$ cat config.mk
export PLATFORM = ihp-sg13g2
export DESIGN_NAME = ram_loader
export DESIGN_NICKNAME = d
export VERILOG_FILES = /design/src/rtl/ram_loader_pkg.sv /design/src/rtl/ram_loader_byte_packer.sv /design/src/rtl/ram_loader.sv
export SDC_FILE = /design/constraint.sdc
export NUM_CORES = 1
export LEC_CHECK = 0
export BUFFER_PORTS_ARGS = -buffer_cell sg13g2_buf_2
export CORE_ASPECT_RATIO = 1.25
export CORE_MARGIN = 35
export CORE_UTILIZATION = 41
export CTS_CLUSTER_DIAMETER = 80
export DETAILED_ROUTE_END_ITERATION = 8
export GPL_TIMING_DRIVEN = 0
export PLACE_DENSITY = 0.67
export SLEW_MARGIN = 10
export SYNTH_ARGS = -nofsm -noshare
export SYNTH_HDL_FRONTEND = slang
export SYNTH_SLANG_ARGS = --single-unit
$ cat constraint.sdc
create_clock -name clk -period 1.6 [get_ports clk]
set_input_delay 0.24 -clock clk [delete_from_list [all_inputs] [get_ports clk]]
set_output_delay 0.24 -clock clk [all_outputs]
set_load 0.05 [all_outputs]
$ cat src/rtl/ram_loader_pkg.sv
// Shared state encoding and width helper for the RAM loader and its packer.
// No logic; pure declarations.
// Backpressure: n/a.
package ram_loader_pkg;

    typedef enum logic [2:0] {
        ST_IDLE    = 3'd0,
        ST_COLLECT = 3'd1,
        ST_WRITE   = 3'd2,
        ST_CLEAR   = 3'd3,
        ST_DONE    = 3'd4
    } state_t;

    // Bytes needed to fill one RAM word; the last byte may be partially used.
    function automatic int nbytes_of(input int width);
        return (width + 7) / 8;
    endfunction

endpackage

$ cat src/rtl/ram_loader_byte_packer.sv
// Little-endian byte-to-word assembler with byte counter and full flag.
// Latency: word_nxt/last are combinational from the accepted byte.
// Backpressure: bytes are ignored once full until clr.
module byte_packer #(
    parameter int WIDTH  = 16,
    parameter int NBYTES = 2
) (
    input  logic             clk,
    input  logic             rst_n,
    input  logic             clr,
    input  logic             acc,
    input  logic [7:0]       byte_in,
    output logic [WIDTH-1:0] word_nxt,
    output logic             last,
    output logic             full
);

    localparam int CW = (NBYTES > 1) ? $clog2(NBYTES) : 1;
    localparam logic [CW-1:0] CNT_MAX = CW'(NBYTES - 1);

    logic [CW-1:0]         cnt;
    logic [8*NBYTES-1:0]   asm_q;
    logic [8*NBYTES-1:0]   asm_nxt;
    logic                  take;

    assign take = acc & ~full;

    always_comb begin
        asm_nxt = asm_q;
        for (int k = 0; k < NBYTES; k++) begin
            if (cnt == CW'(k)) begin
                asm_nxt[8*k +: 8] = byte_in;
            end
        end
        word_nxt = asm_nxt[WIDTH-1:0];
        last     = take && (cnt == CNT_MAX);
    end

    always_ff @(posedge clk or negedge rst_n) begin
        if (!rst_n) begin
            cnt   <= '0;
            asm_q <= '0;
            full  <= 1'b0;
        end else if (clr) begin
            cnt   <= '0;
            asm_q <= '0;
            full  <= 1'b0;
        end else if (take) begin
            asm_q <= asm_nxt;
            if (cnt == CNT_MAX) begin
                cnt  <= '0;
                full <= 1'b1;
            end else begin
                cnt <= cnt + 1'b1;
            end
        end
    end

endmodule

$ cat src/rtl/ram_loader.sv
// Loads a byte stream into RAM as packed words, or zero-fills the whole RAM.
// Latency: NBYTES accept cycles + 1 write cycle per word; done one cycle after last write.
// Backpressure: byte_ready high only while collecting; byte_valid low simply stalls.
module ram_loader
    import ram_loader_pkg::*;
#(
    parameter int WIDTH      = 16,
    parameter int ADDR_WIDTH = 8
) (
    input  logic                  clk,
    input  logic                  rst_n,
    input  logic                  start,
    input  logic                  clear,
    input  logic [ADDR_WIDTH:0]   len,
    input  logic [7:0]            byte_in,
    input  logic                  byte_valid,
    output logic                  byte_ready,
    output logic [WIDTH-1:0]      ram_din,
    output logic [ADDR_WIDTH-1:0] ram_addr,
    output logic                  ram_write_en,
    output logic                  busy,
    output logic                  done,
    output logic [ADDR_WIDTH:0]   count
);

    localparam int NBYTES = nbytes_of(WIDTH);
    localparam logic [ADDR_WIDTH:0]   MAX_LEN   = {1'b1, {ADDR_WIDTH{1'b0}}};
    localparam logic [ADDR_WIDTH-1:0] LAST_ADDR = '1;

    state_t              state;
    logic [ADDR_WIDTH:0] len_q;
    logic [ADDR_WIDTH:0] len_clamped;
    logic [ADDR_WIDTH:0] count_inc;
    logic                pk_clr;
    logic                pk_acc;
    logic                pk_last;
    logic                pk_full;
    logic [WIDTH-1:0]    pk_word;

    assign len_clamped = (len > MAX_LEN) ? MAX_LEN : len;
    assign count_inc   = count + 1'b1;
    assign pk_acc      = byte_valid & byte_ready;
    // The assembly register is emptied in every state but COLLECT, so WRITE clears it.
    assign pk_clr      = (state != ST_COLLECT);

    byte_packer #(
        .WIDTH  (WIDTH),
        .NBYTES (NBYTES)
    ) u_packer (
        .clk      (clk),
        .rst_n    (rst_n),
        .clr      (pk_clr),
        .acc      (pk_acc),
        .byte_in  (byte_in),
        .word_nxt (pk_word),
        .last     (pk_last),
        .full     (pk_full)
    );

    always_ff @(posedge clk or negedge rst_n) begin
        if (!rst_n) begin
            state        <= ST_IDLE;
            len_q        <= '0;
            byte_ready   <= 1'b0;
            ram_din      <= '0;
            ram_addr     <= '0;
            ram_write_en <= 1'b0;
            busy         <= 1'b0;
            done         <= 1'b0;
            count        <= '0;
        end else begin
            case (state)
                ST_IDLE: begin
                    if (clear) begin
                        state        <= ST_CLEAR;
                        busy         <= 1'b1;
                        count        <= '0;
                        ram_addr     <= '0;
                        ram_din      <= '0;
                        ram_write_en <= 1'b1;
                    end else if (start) begin
                        len_q    <= len_clamped;
                        busy     <= 1'b1;
                        count    <= '0;
                        ram_addr <= '0;
                        if (len_clamped == '0) begin
                            state <= ST_DONE;
                            done  <= 1'b1;
                        end else begin
                            state      <= ST_COLLECT;
                            byte_ready <= 1'b1;
                        end
                    end
                end
                ST_COLLECT: begin
                    if (pk_last && !pk_full) begin
                        state        <= ST_WRITE;
                        byte_ready   <= 1'b0;
                        ram_din      <= pk_word;
                        ram_write_en <= 1'b1;
                    end
                end
                ST_WRITE: begin
                    ram_write_en <= 1'b0;
                    count        <= count_inc;
                    ram_addr     <= ram_addr + 1'b1;
                    if (count_inc == len_q) begin
                        state <= ST_DONE;
                        done  <= 1'b1;
                    end else begin
                        state      <= ST_COLLECT;
                        byte_ready <= 1'b1;
                    end
                end
                ST_CLEAR: begin
                    count <= count_inc;
                    if (ram_addr == LAST_ADDR) begin
                        state        <= ST_DONE;
                        ram_write_en <= 1'b0;
                        done         <= 1'b1;
                    end else begin
                        ram_addr <= ram_addr + 1'b1;
                    end
                end
                ST_DONE: begin
                    state <= ST_IDLE;
                    done  <= 1'b0;
                    busy  <= 1'b0;
                end
                default: begin
                    state <= ST_IDLE;
                end
            endcase
        end
    end

endmodule
==> impl_results.md, run 1 <==
- PwrDens: approximately 860 mW/mm²
- Metal3 usage: 7.72%
- CTS H-tree depth: 4
- # placed instances: between 400 and 500
- # hold bufs at CTS: 0
- Yosys cell types: 30
- Core area: around 0.012 mm²
- Largest area contributor in the netlist: dfrbpq_1
- Seq/Total Area, Yosys: 54.3%
- Status: finished with violations
- Required @ worst endpoint: between 1500 and 2000 ps
- Leakage: between 0.3 and 0.4 µW
- First-pass GRT wire length: around 18,000 µm
- CTS max path bufs: 2
- Largest net degree at the start of global routing: 17
- GP Congestion: roughly 0.53
- Final hold vios: 0
- CTS tree: done
- WL/cell: 27.7 µm
- GR Util All Layers: 4.97%
- Inserted Clock Buffers: 17
- RR Startpoint: state[2]$_DFFE_PN0P_
- DRT antenna net count: 0
- # IOs: slightly below 60
- Largest family of logic cells by synthesized area: simple AND/OR/NAND/NOR gates
- Initial Util: ~43%
- Flop-to-flop setup slack: between 100 and 150 ps
- CTS clk-pin slew, worst paths: ~30 ps
- Period minus WS final: ~1500 ps
- Stages on worst setup path: 7
- Post-synthesis register bit count: 59
- Crit start category: flop
- DR vias: 2,635
- Setup crit end kind: flop
- Hold crit path type: primary input to flop
- Worst path cell trace: buf_1, buf_1, nor3_2, nand2_1, buf_1, buf_1, o21ai_1
- Ys flop type: dfrbpq_1
- Final period util: 93.0%
- Post-synth top area share: between 50% and 60%
- Post-synthesis xor/xnor area fraction: ~2.2%
- Wire length on Metal4: 200 µm
- Syn_area_per_cell: ~16 µm²
- Failing checks: fanout limit
- Post-DP HPWL: around 9600 µm
- Metal4 Use GR: less than 1%
- Die H: 197 µm
- Crit path max fanout: 8
- Nets@finish: between 400 and 500
- Reg-to-Reg End: len_q[0]$_DFFE_PN0P_
- Fmax achieved: 0.672 GHz
- Metal2 Wirelength: around 6600 µm
- Initial antenna violation count: 0
- Final setup fails: 0
- Post-synthesis simple-gate area fraction: between 10% and 20%
- DRT Pass-1 Iters: 4
- Clock insertion delay at the later pin of the skew report: 340 ps
- Synth Cell Area: 0.00532 mm²
- Worst VDD drop: between 10,000 and 15,000 µV
- Clock Root Buffer: buf_4
- Chip Width: approximately 170 µm
- CP arrival: between 1500 and 2000 ps
- Crit Path Category: flop to flop
- Worst clock skew: roughly 2.2 ps
- Syn Inst Count: around 330
- Fin. max-slew vios: 0
- Area Growth Syn to Fin: 22.6%
- Crit-path max cell delay: 270 ps
- Via density: ~6.0
- Worst Reg-to-Reg Cells: 7
- Area contributors post-synth: dfrbpq_1, nand2_1, o21ai_1
- Share of layout cells above drive strength 1: 21.0%
- Crit path max-delay family: buffers and inverters
- RSZ-0062 raised after global routing: false
- Max-fanout violation count: 1
- Hold_ws: 84.8 ps
- Vias in the first global route: 2,646
- Crit path from: state[2]$_DFFE_PN0P_
- Slew HR: 85.0%
- 1st-iter DRT viols: approximately 140
- WL Metal3: between 5000 and 6000 µm
- CP dominant cell by count: buf_1
- Warnings from Yosys: 1
- FP Rows: 32
- Antenna cells: 0
- Final non-filler cell total: 439
- CP max-delay cell: nand2_1
- Top Usage Layer GRT: Metal2
- CP endpoint: len_q[0]$_DFFE_PN0P_
- Compound-Gate Fraction of Synth Area: 17.6%
- Maxcap violations: 0
- Syn Nets: 351
- Crit path buffers/inverters: 4
- IO buf count: 58
- Tap Cells: 0
- DIE AREA: 0.0339 mm²
- DRC: 0
- Multiplexer share of the synthesized area: approximately 1%
- Grt ovf: 0
- GR Util Metal2: approximately 13%
- Slew @ Worst Pin: 377 ps
- Sink Count: a little under 60
- DRT Wirelength: 12,200 µm
-- cells by family after synthesis --
group / count (synthesis)
compound gates: 94
xor+xnor: 8
buf+inv: 44
flops: 59
mux: 3
simple gates: 121
-- cell usage after synthesis (all sizes together) (4+ instances only) --
cell type	count
o21ai	38
nor2b	4
or2	4
nand3b	4
inv	27
buf	17
dfrbpq	59
a21oi	26
nand2b	11
nor2	24
nand3	7
a21o	7
nor3	6
a221oi	4
nand2	49
a22oi	19
xnor2	5
-- worst min path at each step --
stage                                    startpoint                       endpoint  slack, ps  cells past startpoint
after floorplan           u_packer.full$_DFFE_PN0P_      u_packer.full$_DFFE_PN0P_        270                      2
after global routing                     byte_in[6]  u_packer.asm_q[6]$_DFFE_PN0P_         60                      3
after global placement             busy$_DFFE_PN0P_               busy$_DFFE_PN0P_        280                      2
after detailed placement       count[1]$_DFFE_PN0P_           count[1]$_DFFE_PN0P_        270                      1
after CTS                                byte_in[6]  u_packer.asm_q[6]$_DFFE_PN0P_         80                      3
final                                    byte_in[6]  u_packer.asm_q[6]$_DFFE_PN0P_         80                      3
-- cells in the final DEF (no fill, tap or decap), types with 2 or more instances in the layout --
cell type   n
buf_4       5
a21o_1      7
nor3_2      3
nor3_1      3
nand3b_1    4
nor4_1      2
nand3_1     7
mux2_1      3
buf_2      63
a22oi_1    19
xor2_1      3
and2_1      3
o21ai_1    38
nor2_2      2
buf_8      17
nand2_1    49
a21oi_1    25
buf_1      37
dfrbpq_1   58
inv_1      32
nor2b_1     4
nand4_1     3
or2_1       4
a221oi_1    4
and4_1      2
nor2_1     22
nand2b_1   11
xnor2_1     5
-- sequential cells by signal, indices dropped and copies added, names as in the netlist --
register	count
u_packer.full	1
byte_ready	1
ram_write_en	1
ram_addr	8
busy	1
ram_din	16
u_packer.cnt	1
len_q	9
count	9
done	1
u_packer.asm_q	8
state	3
-- worst reg2reg max path: cells and delay by family, from the launching register on --
family | cells | stage delay, ps
AND/OR/NAND/NOR | 2 | 480
AO/OA/AOI/OAI | 1 | 120
buffers and inverters | 4 | 580
flip-flops | 1 | 170
-- routing by layer --
metal   vias to the layer above  share of wire (%)
Metal1                     1394                  -
Metal2                     1209                 54
Metal3                       32                 44
Metal4                        0                1.6
Metal5                        -                  0
-- metrics by stage --
step | area [µm²] | worst slack [ps] | utilization, % | setup TNS (ps) | power (µW)
finish | 6530 | 112 | 53.0 | 0 | 5630
global route | 6530 | 5.15 | 53.0 | 0 | 5910
global placement | 5850 | 143 | 47.5 | 0 | 4310
detailed placement | 6040 | -153 | 49.1 | -1380 | 4430
CTS | 6480 | 15.5 | 52.7 | 0 | 5630
floorplan | 5320 | 194 | - | 0 | 3850
-- repair_timing --
action                                  in CTS  in global routing
endpoints found under the setup margin      11                 11
setup buffers                                2                  3
hold endpoints to repair                     0                  0
gates resized for setup                      5                  7
pin swaps                                    3                  8
-- cell type report --
type,instances,area (µm²)
timing repair buffer,89,784
clock inverter,5,27.2
multi-input combinational,226,2150
sequential,59,2890
inverter,27,147
fill,717,5780
clock buffer,17,392
buffer,16,138
-- where the power goes --
part | total (µW) | switching (µW) | internal (µW)
Sequential | 2760 | 186 | 2570
Combinational | 1680 | 1110 | 576
Clock | 1190 | 428 | 762
Note: power is estimated with default switching activity, not from simulation.
==> run 2: changes to the inputs <==
--- a/config.mk
+++ b/config.mk
@@ -6,13 +6,12 @@
 export NUM_CORES = 1
 export LEC_CHECK = 0
 export BUFFER_PORTS_ARGS = -buffer_cell sg13g2_buf_2
-export CORE_ASPECT_RATIO = 1.25
 export CORE_MARGIN = 35
-export CORE_UTILIZATION = 41
+export CORE_UTILIZATION = 55
 export CTS_CLUSTER_DIAMETER = 80
 export DETAILED_ROUTE_END_ITERATION = 8
 export GPL_TIMING_DRIVEN = 0
-export PLACE_DENSITY = 0.67
+export PLACE_DENSITY = 0.85
 export SLEW_MARGIN = 10
 export SYNTH_ARGS = -nofsm -noshare
 export SYNTH_HDL_FRONTEND = slang
==> run 2 against run 1 <==
The run still ends with fanout limit unresolved. Combinational power is essentially flat. Critical path depth grew 3. Flip-flop and latch count is the same. Die area shrank 16%. Critical path type unchanged. Largest power group unchanged. Highest routed layer unchanged.
==> impl_results.md, run 2 (synthesized netlist as in run 1, its figures left out) <==
- Initial antenna violation count: 0 (unchanged)
- Slew HR: 87.1% (+2.2 points)
- Initial Util: 57.5% (+14 points)
- DRT antenna net count: 0 (unchanged)
- Via density: 6.07 (+1.1%)
- Top Registers: ram_din x16, count x9, len_q x9
- Clock Root Buffer: buf_4
- Required @ worst endpoint: 1800 ps (about the same)
- Antenna cells: 0 (unchanged)
- PwrDens: 858 mW/mm² (-0.55%)
- WL/cell: 26.5 µm (-4.3%)
- Status: finished with violations
- Worst VDD drop: 8910 µV (-28%)
- Clock network power share: 21.1% (about the same)
- Final setup fails: 0 (unchanged)
- Fmax achieved: 0.666 GHz (-0.87%)
- 1st-iter DRT viols: 156 (+16%)
- Psw: 1690 µW (-2.0%)
- DP Area: 0.00605 mm² (+0.12%)
- Largest net degree at the start of global routing: 17 (unchanged)
- Fin. max-slew vios: 0 (unchanged)
- FP Rows: 25 (-22%)
- Core area: 0.00925 mm² (-25%)
- Crit start category: flop
- DP Worst Slack: -149 ps (+3.48 ps)
- GR Util Metal2: 14.7% (+2.1 points)
- Finished Core Util: 70.2% (+17 points)
- Inserted Clock Buffers: 17 (unchanged)
- CTS clk-pin slew, worst paths: 30 ps (about the same)
- RSZ-0062 raised after global routing: false
- DR vias: 2,664 (+1.1%)
- Crit-path max cell delay: 220 ps (-50 ps)
- DRT Wirelength: 11,600 µm (-4.3%)
- DRT Pass-1 Iters: 4 (unchanged)
- # hold bufs at CTS: 0 (unchanged)
- CP dominant cell by count: buf_2
- DIE AREA: 0.0284 mm² (-16%)
- Sink Count: 59 (unchanged)
- Hold crit path type: primary input to flop
- IO buf count: 58 (unchanged)
- Clock insertion delay at the later pin of the skew report: 330 ps (about the same)
- Grt ovf: 0 (unchanged)
- Final hold vios: 0 (unchanged)
- First-pass GRT wire length: 17,700 µm (-3.3%)
- # IOs: 59 (unchanged)
- Crit Path Category: flop to flop
- Hold_ws: 87.6 ps (+2.85 ps)
- Internal power: 3890 µW (-0.53%)
- CTS tree: done
- Setup WS post-layout: 98.4 ps (-13.1 ps)
- Die H: 168 µm (-15%)
- Crit path buffers/inverters: 4 (unchanged)
- Combinational Power Share: 29.5% (-0.4 points)
- Top Usage Layer GRT: Metal2
- Worst path cell trace: buf_2, buf_2, nand4_1, buf_4, buf_2, nor3_1, o21ai_1, a221oi_1, and2_1, a221oi_1
- Chip Width: 168 µm (-2.1%)
- GP Congestion: 0.506 (-4.2%)
- Setup crit end kind: flop
- Period minus WS final: 1500 ps (+13.1 ps)
- CTS max path bufs: 2 (unchanged)
- Worst clock skew: 2.93 ps (+0.711 ps)
- Post-DP HPWL: 9010 µm (-6.5%)
- DRC: 0 (unchanged)
- Total Power: 5580 µW (-0.97%)
- Leakage: 0.213 µW (-46%)
- CP max-delay cell: a221oi_1
- Metal4 Use GR: 0% (-0.013 points)
- Slew @ Worst Pin: 322 ps (-54.3 ps)
- Switch share: 30.3% (-0.31 points)
- Area Growth Syn to Fin: 22.1%
- Final instance area: 0.00650 mm² (-0.42%)
- Failing checks: fanout limit
- CP arrival: 1700 ps (about the same)
- Tap Cells: 0 (unchanged)
- Crit path max fanout: 8 (unchanged)
- Seq pwr share: 49.3% (+0.4 points)
- Most frequent cells in the layout: buf_2, dfrbpq_1, nand2_1
- Share of layout cells above drive strength 1: 20.7% (-0.23 points)
- Maxcap violations: 0 (unchanged)
- Most common cell after layout, fill and taps aside: buf_2
- Max-fanout violation count: 1 (unchanged)
- Nets@finish: 458 (unchanged)
- Vias in the first global route: 2,636 (-0.38%)
- Crit path max-delay family: buffers and inverters
- Max reg flops: 16 (unchanged)
- Final period util: 93.8% (+0.82 points)
- Most flop-heavy register: ram_din
- Metal3 usage: 8.34% (+0.61 points)
- CTS H-tree depth: 4 (unchanged)
- GR Util All Layers: 5.58% (+0.61 points)
-- run 2: cell type report --
| class | count | area [µm²] |
|---|---|---|
| flip-flops and latches | 59 | 2890 |
| fillers | 432 | 2750 |
| multi-input cells | 226 | 2140 |
| repair buffers | 88 | 757 |
| clock buffers | 17 | 392 |
| plain buffers | 17 | 147 |
| inverters | 27 | 147 |
| clock inverters | 5 | 27.2 |
-- run 2: per-stage QoR --
| step | instances | TNS (ps) |
|---|---|---|
| after CTS | 437 | 0 |
| final | 439 | 0 |
| after floorplan | 329 | 0 |
| after global routing | 439 | 0 |
| after detailed placement | 414 | -1250 |
| after global placement | 387 | 0 |
-- run 2: power groups by stage --
stage          Sequential [µW]  Clock, µW  Combinational [µW]
2_1_floorplan             3050          0                 807
3_3_place_gp              2760          0                1510
6_report                  2750       1180                1650
5_1_grt                   2780       1250                1810
4_1_cts                   2750       1190                1650
3_5_place_dp              2770          0                1630
-- run 2: tightest hold or removal path, stage by stage --
cell and delay [ps]:
buf_2 60, nand2b_1 40, o21ai_1 50
-- run 2: repair_timing --
action	CTS	global route
resized for setup	3	4
setup buffers	1	2
pin swaps	1	3
setup endpoints to repair	11	12
-- run 2: path summary, 6_finish.rpt --
check,start,endpoint,slack (ps),depth (start not counted)
min in group asynchronous,rst_n,state[2]$_DFFE_PN0P_,290,2
setup / recovery,count[0]$_DFFE_PN0P_,state[0]$_DFFE_PN0P_,100,10
max in group asynchronous,rst_n,ram_din[13]$_DFFE_PN0P_,990,3
hold reg to reg,busy$_DFFE_PN0P_,busy$_DFFE_PN0P_,290,2
setup reg to reg,count[0]$_DFFE_PN0P_,state[0]$_DFFE_PN0P_,100,10
hold / removal,len[4],len_q[4]$_DFFE_PN0P_,90,3
-- run 2: per-layer routing --
metal	up-vias	wire length, µm
Metal1	1391	-
Metal4	0	324
Metal5	-	0
Metal2	1219	6480
Metal3	54	4840
==> run 3: changes to the inputs <==
--- a/config.mk
+++ b/config.mk
@@ -8,6 +8,7 @@
 export BUFFER_PORTS_ARGS = -buffer_cell sg13g2_buf_2
 export CORE_MARGIN = 35
 export CORE_UTILIZATION = 55
+export CTS_BUF_LIST = sg13g2_buf_4 sg13g2_buf_8 sg13g2_buf_16
 export CTS_CLUSTER_DIAMETER = 80
 export DETAILED_ROUTE_END_ITERATION = 8
 export GPL_TIMING_DRIVEN = 0
==> run 3 against run 2 <==
The run still ends with fanout limit unresolved. Die area did not move. Power is 18% higher. Hold slack hardly changed. Routed wire length rose by 13%. Critical path depth is 1 higher. Register-to-register slack worse by 20 ps. Sequential power about the same. Fmax decreased by 1.5%. Critical endpoint is now ram_din[13]$_DFFE_PN0P_. Largest power group unchanged. Highest routed layer unchanged.
==> impl_results.md, run 3 (synthesized netlist as in run 1, its figures left out) <==
- Period minus WS final: 1520 ps (+23.2 ps)
- Crit path max fanout: 8 (unchanged)
- Slew HR: 86.4% (-0.78 points)
- Failing checks: fanout limit
- Register area: 0.00289 mm² (unchanged)
- DIE AREA: 0.0284 mm² (unchanged)
- Combinational Power Share: 26.2% (-3.3 points)
- # placed instances: 414 (unchanged)
- DRT Pass-1 Iters: 4 (unchanged)
- Wire length on Metal4: 778 µm (+140%)
- Clock insertion delay at the later pin of the skew report: 450 ps (+120 ps)
- Share of layout cells above drive strength 1: 20.0% (-0.69 points)
- Fill cell count: 349 (-19%)
- DRT Wirelength: 13,100 µm (+13%)
- Initial Util: 57.5% (unchanged)
- GR Util All Layers: 6.23% (+0.65 points)
- Post-DP HPWL: 9010 µm (unchanged)
- WL/cell: 28.5 µm (+7.6%)
- Area Growth Syn to Fin: 34.7%
- DP Worst Slack: -149 ps (unchanged)
- First-pass GRT wire length: 19,700 µm (+11%)
- Psw: 1900 µW (+12%)
- Vias in the first global route: 2,772 (+5.2%)
- CP arrival: 1860 ps (+160 ps)
- Maxcap violations: 0 (unchanged)
- CTS tree: done
- Final setup fails: 0 (unchanged)
- Metal2 Wirelength: 7120 µm (+9.9%)
- Crit start category: flop
- GP Congestion: 0.506 (unchanged)
- CTS H-tree depth: 4 (unchanged)
- WL Metal3: 5200 µm (+7.5%)
- Crit Path Category: flop to flop
- # IOs: 59 (unchanged)
- Sink Count: 59 (unchanged)
- Top Registers: ram_din x16, count x9, len_q x9
- Most frequent cells in the layout: buf_2, dfrbpq_1, nand2_1
- Max-fanout violation count: 1 (unchanged)
- Setup WS post-layout: 75.2 ps (-23.2 ps)
- Via density: 6.27 (+3.3%)
- Final period util: 95.3% (+1.5 points)
- FP Rows: 25 (unchanged)
- Most common cell after layout, fill and taps aside: buf_2
- Worst VDD drop: 9050 µV (+1.6%)
- Fin. max-slew vios: 0 (unchanged)
- CTS max path bufs: 2 (unchanged)
- Worst clock skew: 7.03 ps (+4.10 ps)
- IO buf count: 58 (unchanged)
- Clock Root Buffer: buf_4
- PwrDens: 917 mW/mm² (+6.9%)
- Required @ worst endpoint: 1940 ps (+140 ps)
- 1st-iter DRT viols: 225 (+44%)
- Nets@finish: 478 (+4.4%)
- Setup crit end kind: flop
- RSZ-0062 raised after global routing: false
- Status: finished with violations
- Total Power: 6580 µW (+18%)
- DR vias: 2,876 (+8.0%)
- Slew @ Worst Pin: 342 ps (+19.6 ps)
- Finished Core Util: 77.5% (+7.2 points)
- Multi-input logic area: 0.00215 mm² (+0.34%)
- Leakage: 0.197 µW (-7.7%)
- Chip Width: 168 µm (unchanged)
- DRC: 0 (unchanged)
- Seq pwr share: 42.0% (-7.3 points)
- Largest net degree at the start of global routing: 17 (unchanged)
- Hold_ws: 87.6 ps (+0.0284 ps)
- Antenna cells: 0 (unchanged)
- Final hold vios: 0 (unchanged)
- Most flop-heavy register: ram_din
- Clock network power share: 31.8% (+11 points)
- Inserted Clock Buffers: 17 (unchanged)
- Core area: 0.00925 mm² (unchanged)
- Fmax achieved: 0.656 GHz (-1.5%)
- Switch share: 28.8% (-1.5 points)
- Internal power: 4680 µW (+20%)
- Hold crit path type: primary input to flop
- Die H: 168 µm (unchanged)
- Tap Cells: 0 (unchanged)
- DRT antenna net count: 0 (unchanged)
- Grt ovf: 0 (unchanged)
- Final non-filler cell total: 459 (+4.6%)
- CTS clk-pin slew, worst paths: 30 ps (about the same)
- Max reg flops: 16 (unchanged)
- Initial antenna violation count: 0 (unchanged)
run 3: cell count changes in the layout (fill, tap and decap cells not counted), moves of 2 or more:
| cell | previous run | this run |
|---|---|---|
| buf_1 | 36 | 38 |
| buf_16 | 0 | 16 |
| buf_8 | 16 | 0 |
| dlygate4sd3_1 | 0 | 18 |
run 3: what timing repair did:
action                                  CTS  global route
hold buffers                             18             0
setup buffers                             1             4
pin swaps                                 2             6
resized for setup                         4             5
endpoints found under the setup margin   12            12
hold endpoints to repair                 23             0
run 3: path summary, 6_finish.rpt:
check	startpoint	to	slack [ps]	cells after the start
worst min-delay path	start	ram_addr[2]$_DFFE_PN0P_	90	3
max in group asynchronous	rst_n	u_packer.asm_q[6]$_DFFE_PN0P_	1090	3
worst max register to register	byte_ready$_DFFE_PN0P_	ram_din[13]$_DFFE_PN0P_	80	11
worst max-delay path	byte_ready$_DFFE_PN0P_	ram_din[13]$_DFFE_PN0P_	80	11
min in group asynchronous	rst_n	ram_din[8]$_DFFE_PN0P_	160	2
worst min register to register	busy$_DFFE_PN0P_	busy$_DFFE_PN0P_	290	2
run 3: cell type report:
cell class / instances / area share (%)
Sequential cell: 59 / 40.3
Multi-Input combinational cell: 226 / 29.9
Timing Repair Buffer: 108 / 14.9
Clock buffer: 17 / 10.3
Buffer: 17 / 2.05
Inverter: 27 / 2.05
Clock inverter: 5 / 0.380
run 3: worst max-delay path, cell delays in order (launching register included):
cell and delay, ps:
dfrbpq_1 220, nand3b_1 140, or2_1 130, buf_4 80
nor2_2 80, buf_2 160, a21oi_2 60, buf_2 140
buf_4 100, buf_2 130, a22oi_1 120, inv_1 60
run 3: per-layer routing:
metal,track usage (%),up-vias,share of wire (%)
Metal1,-,1433,-
Metal5,0,-,0
Metal2,17.1,1334,54
Metal3,8.63,109,40
Metal4,0.0773,0,5.9
run 3: power groups by stage:
stage	logic (µW)	registers (µW)	clock network (µW)
floorplan	807	3050	0
global placement	1510	2760	0
detailed placement	1630	2770	0
CTS	1680	2750	2100
global route	1880	2790	2170
finish	1730	2760	2090
run 3: through the flow:
stage	cell area (µm²)	TNS (ps)
2_1_floorplan	5320	0
3_3_place_gp	5850	0
3_5_place_dp	6050	-1250
4_1_cts	7120	0
5_1_grt	7170	0
6_report	7170	0
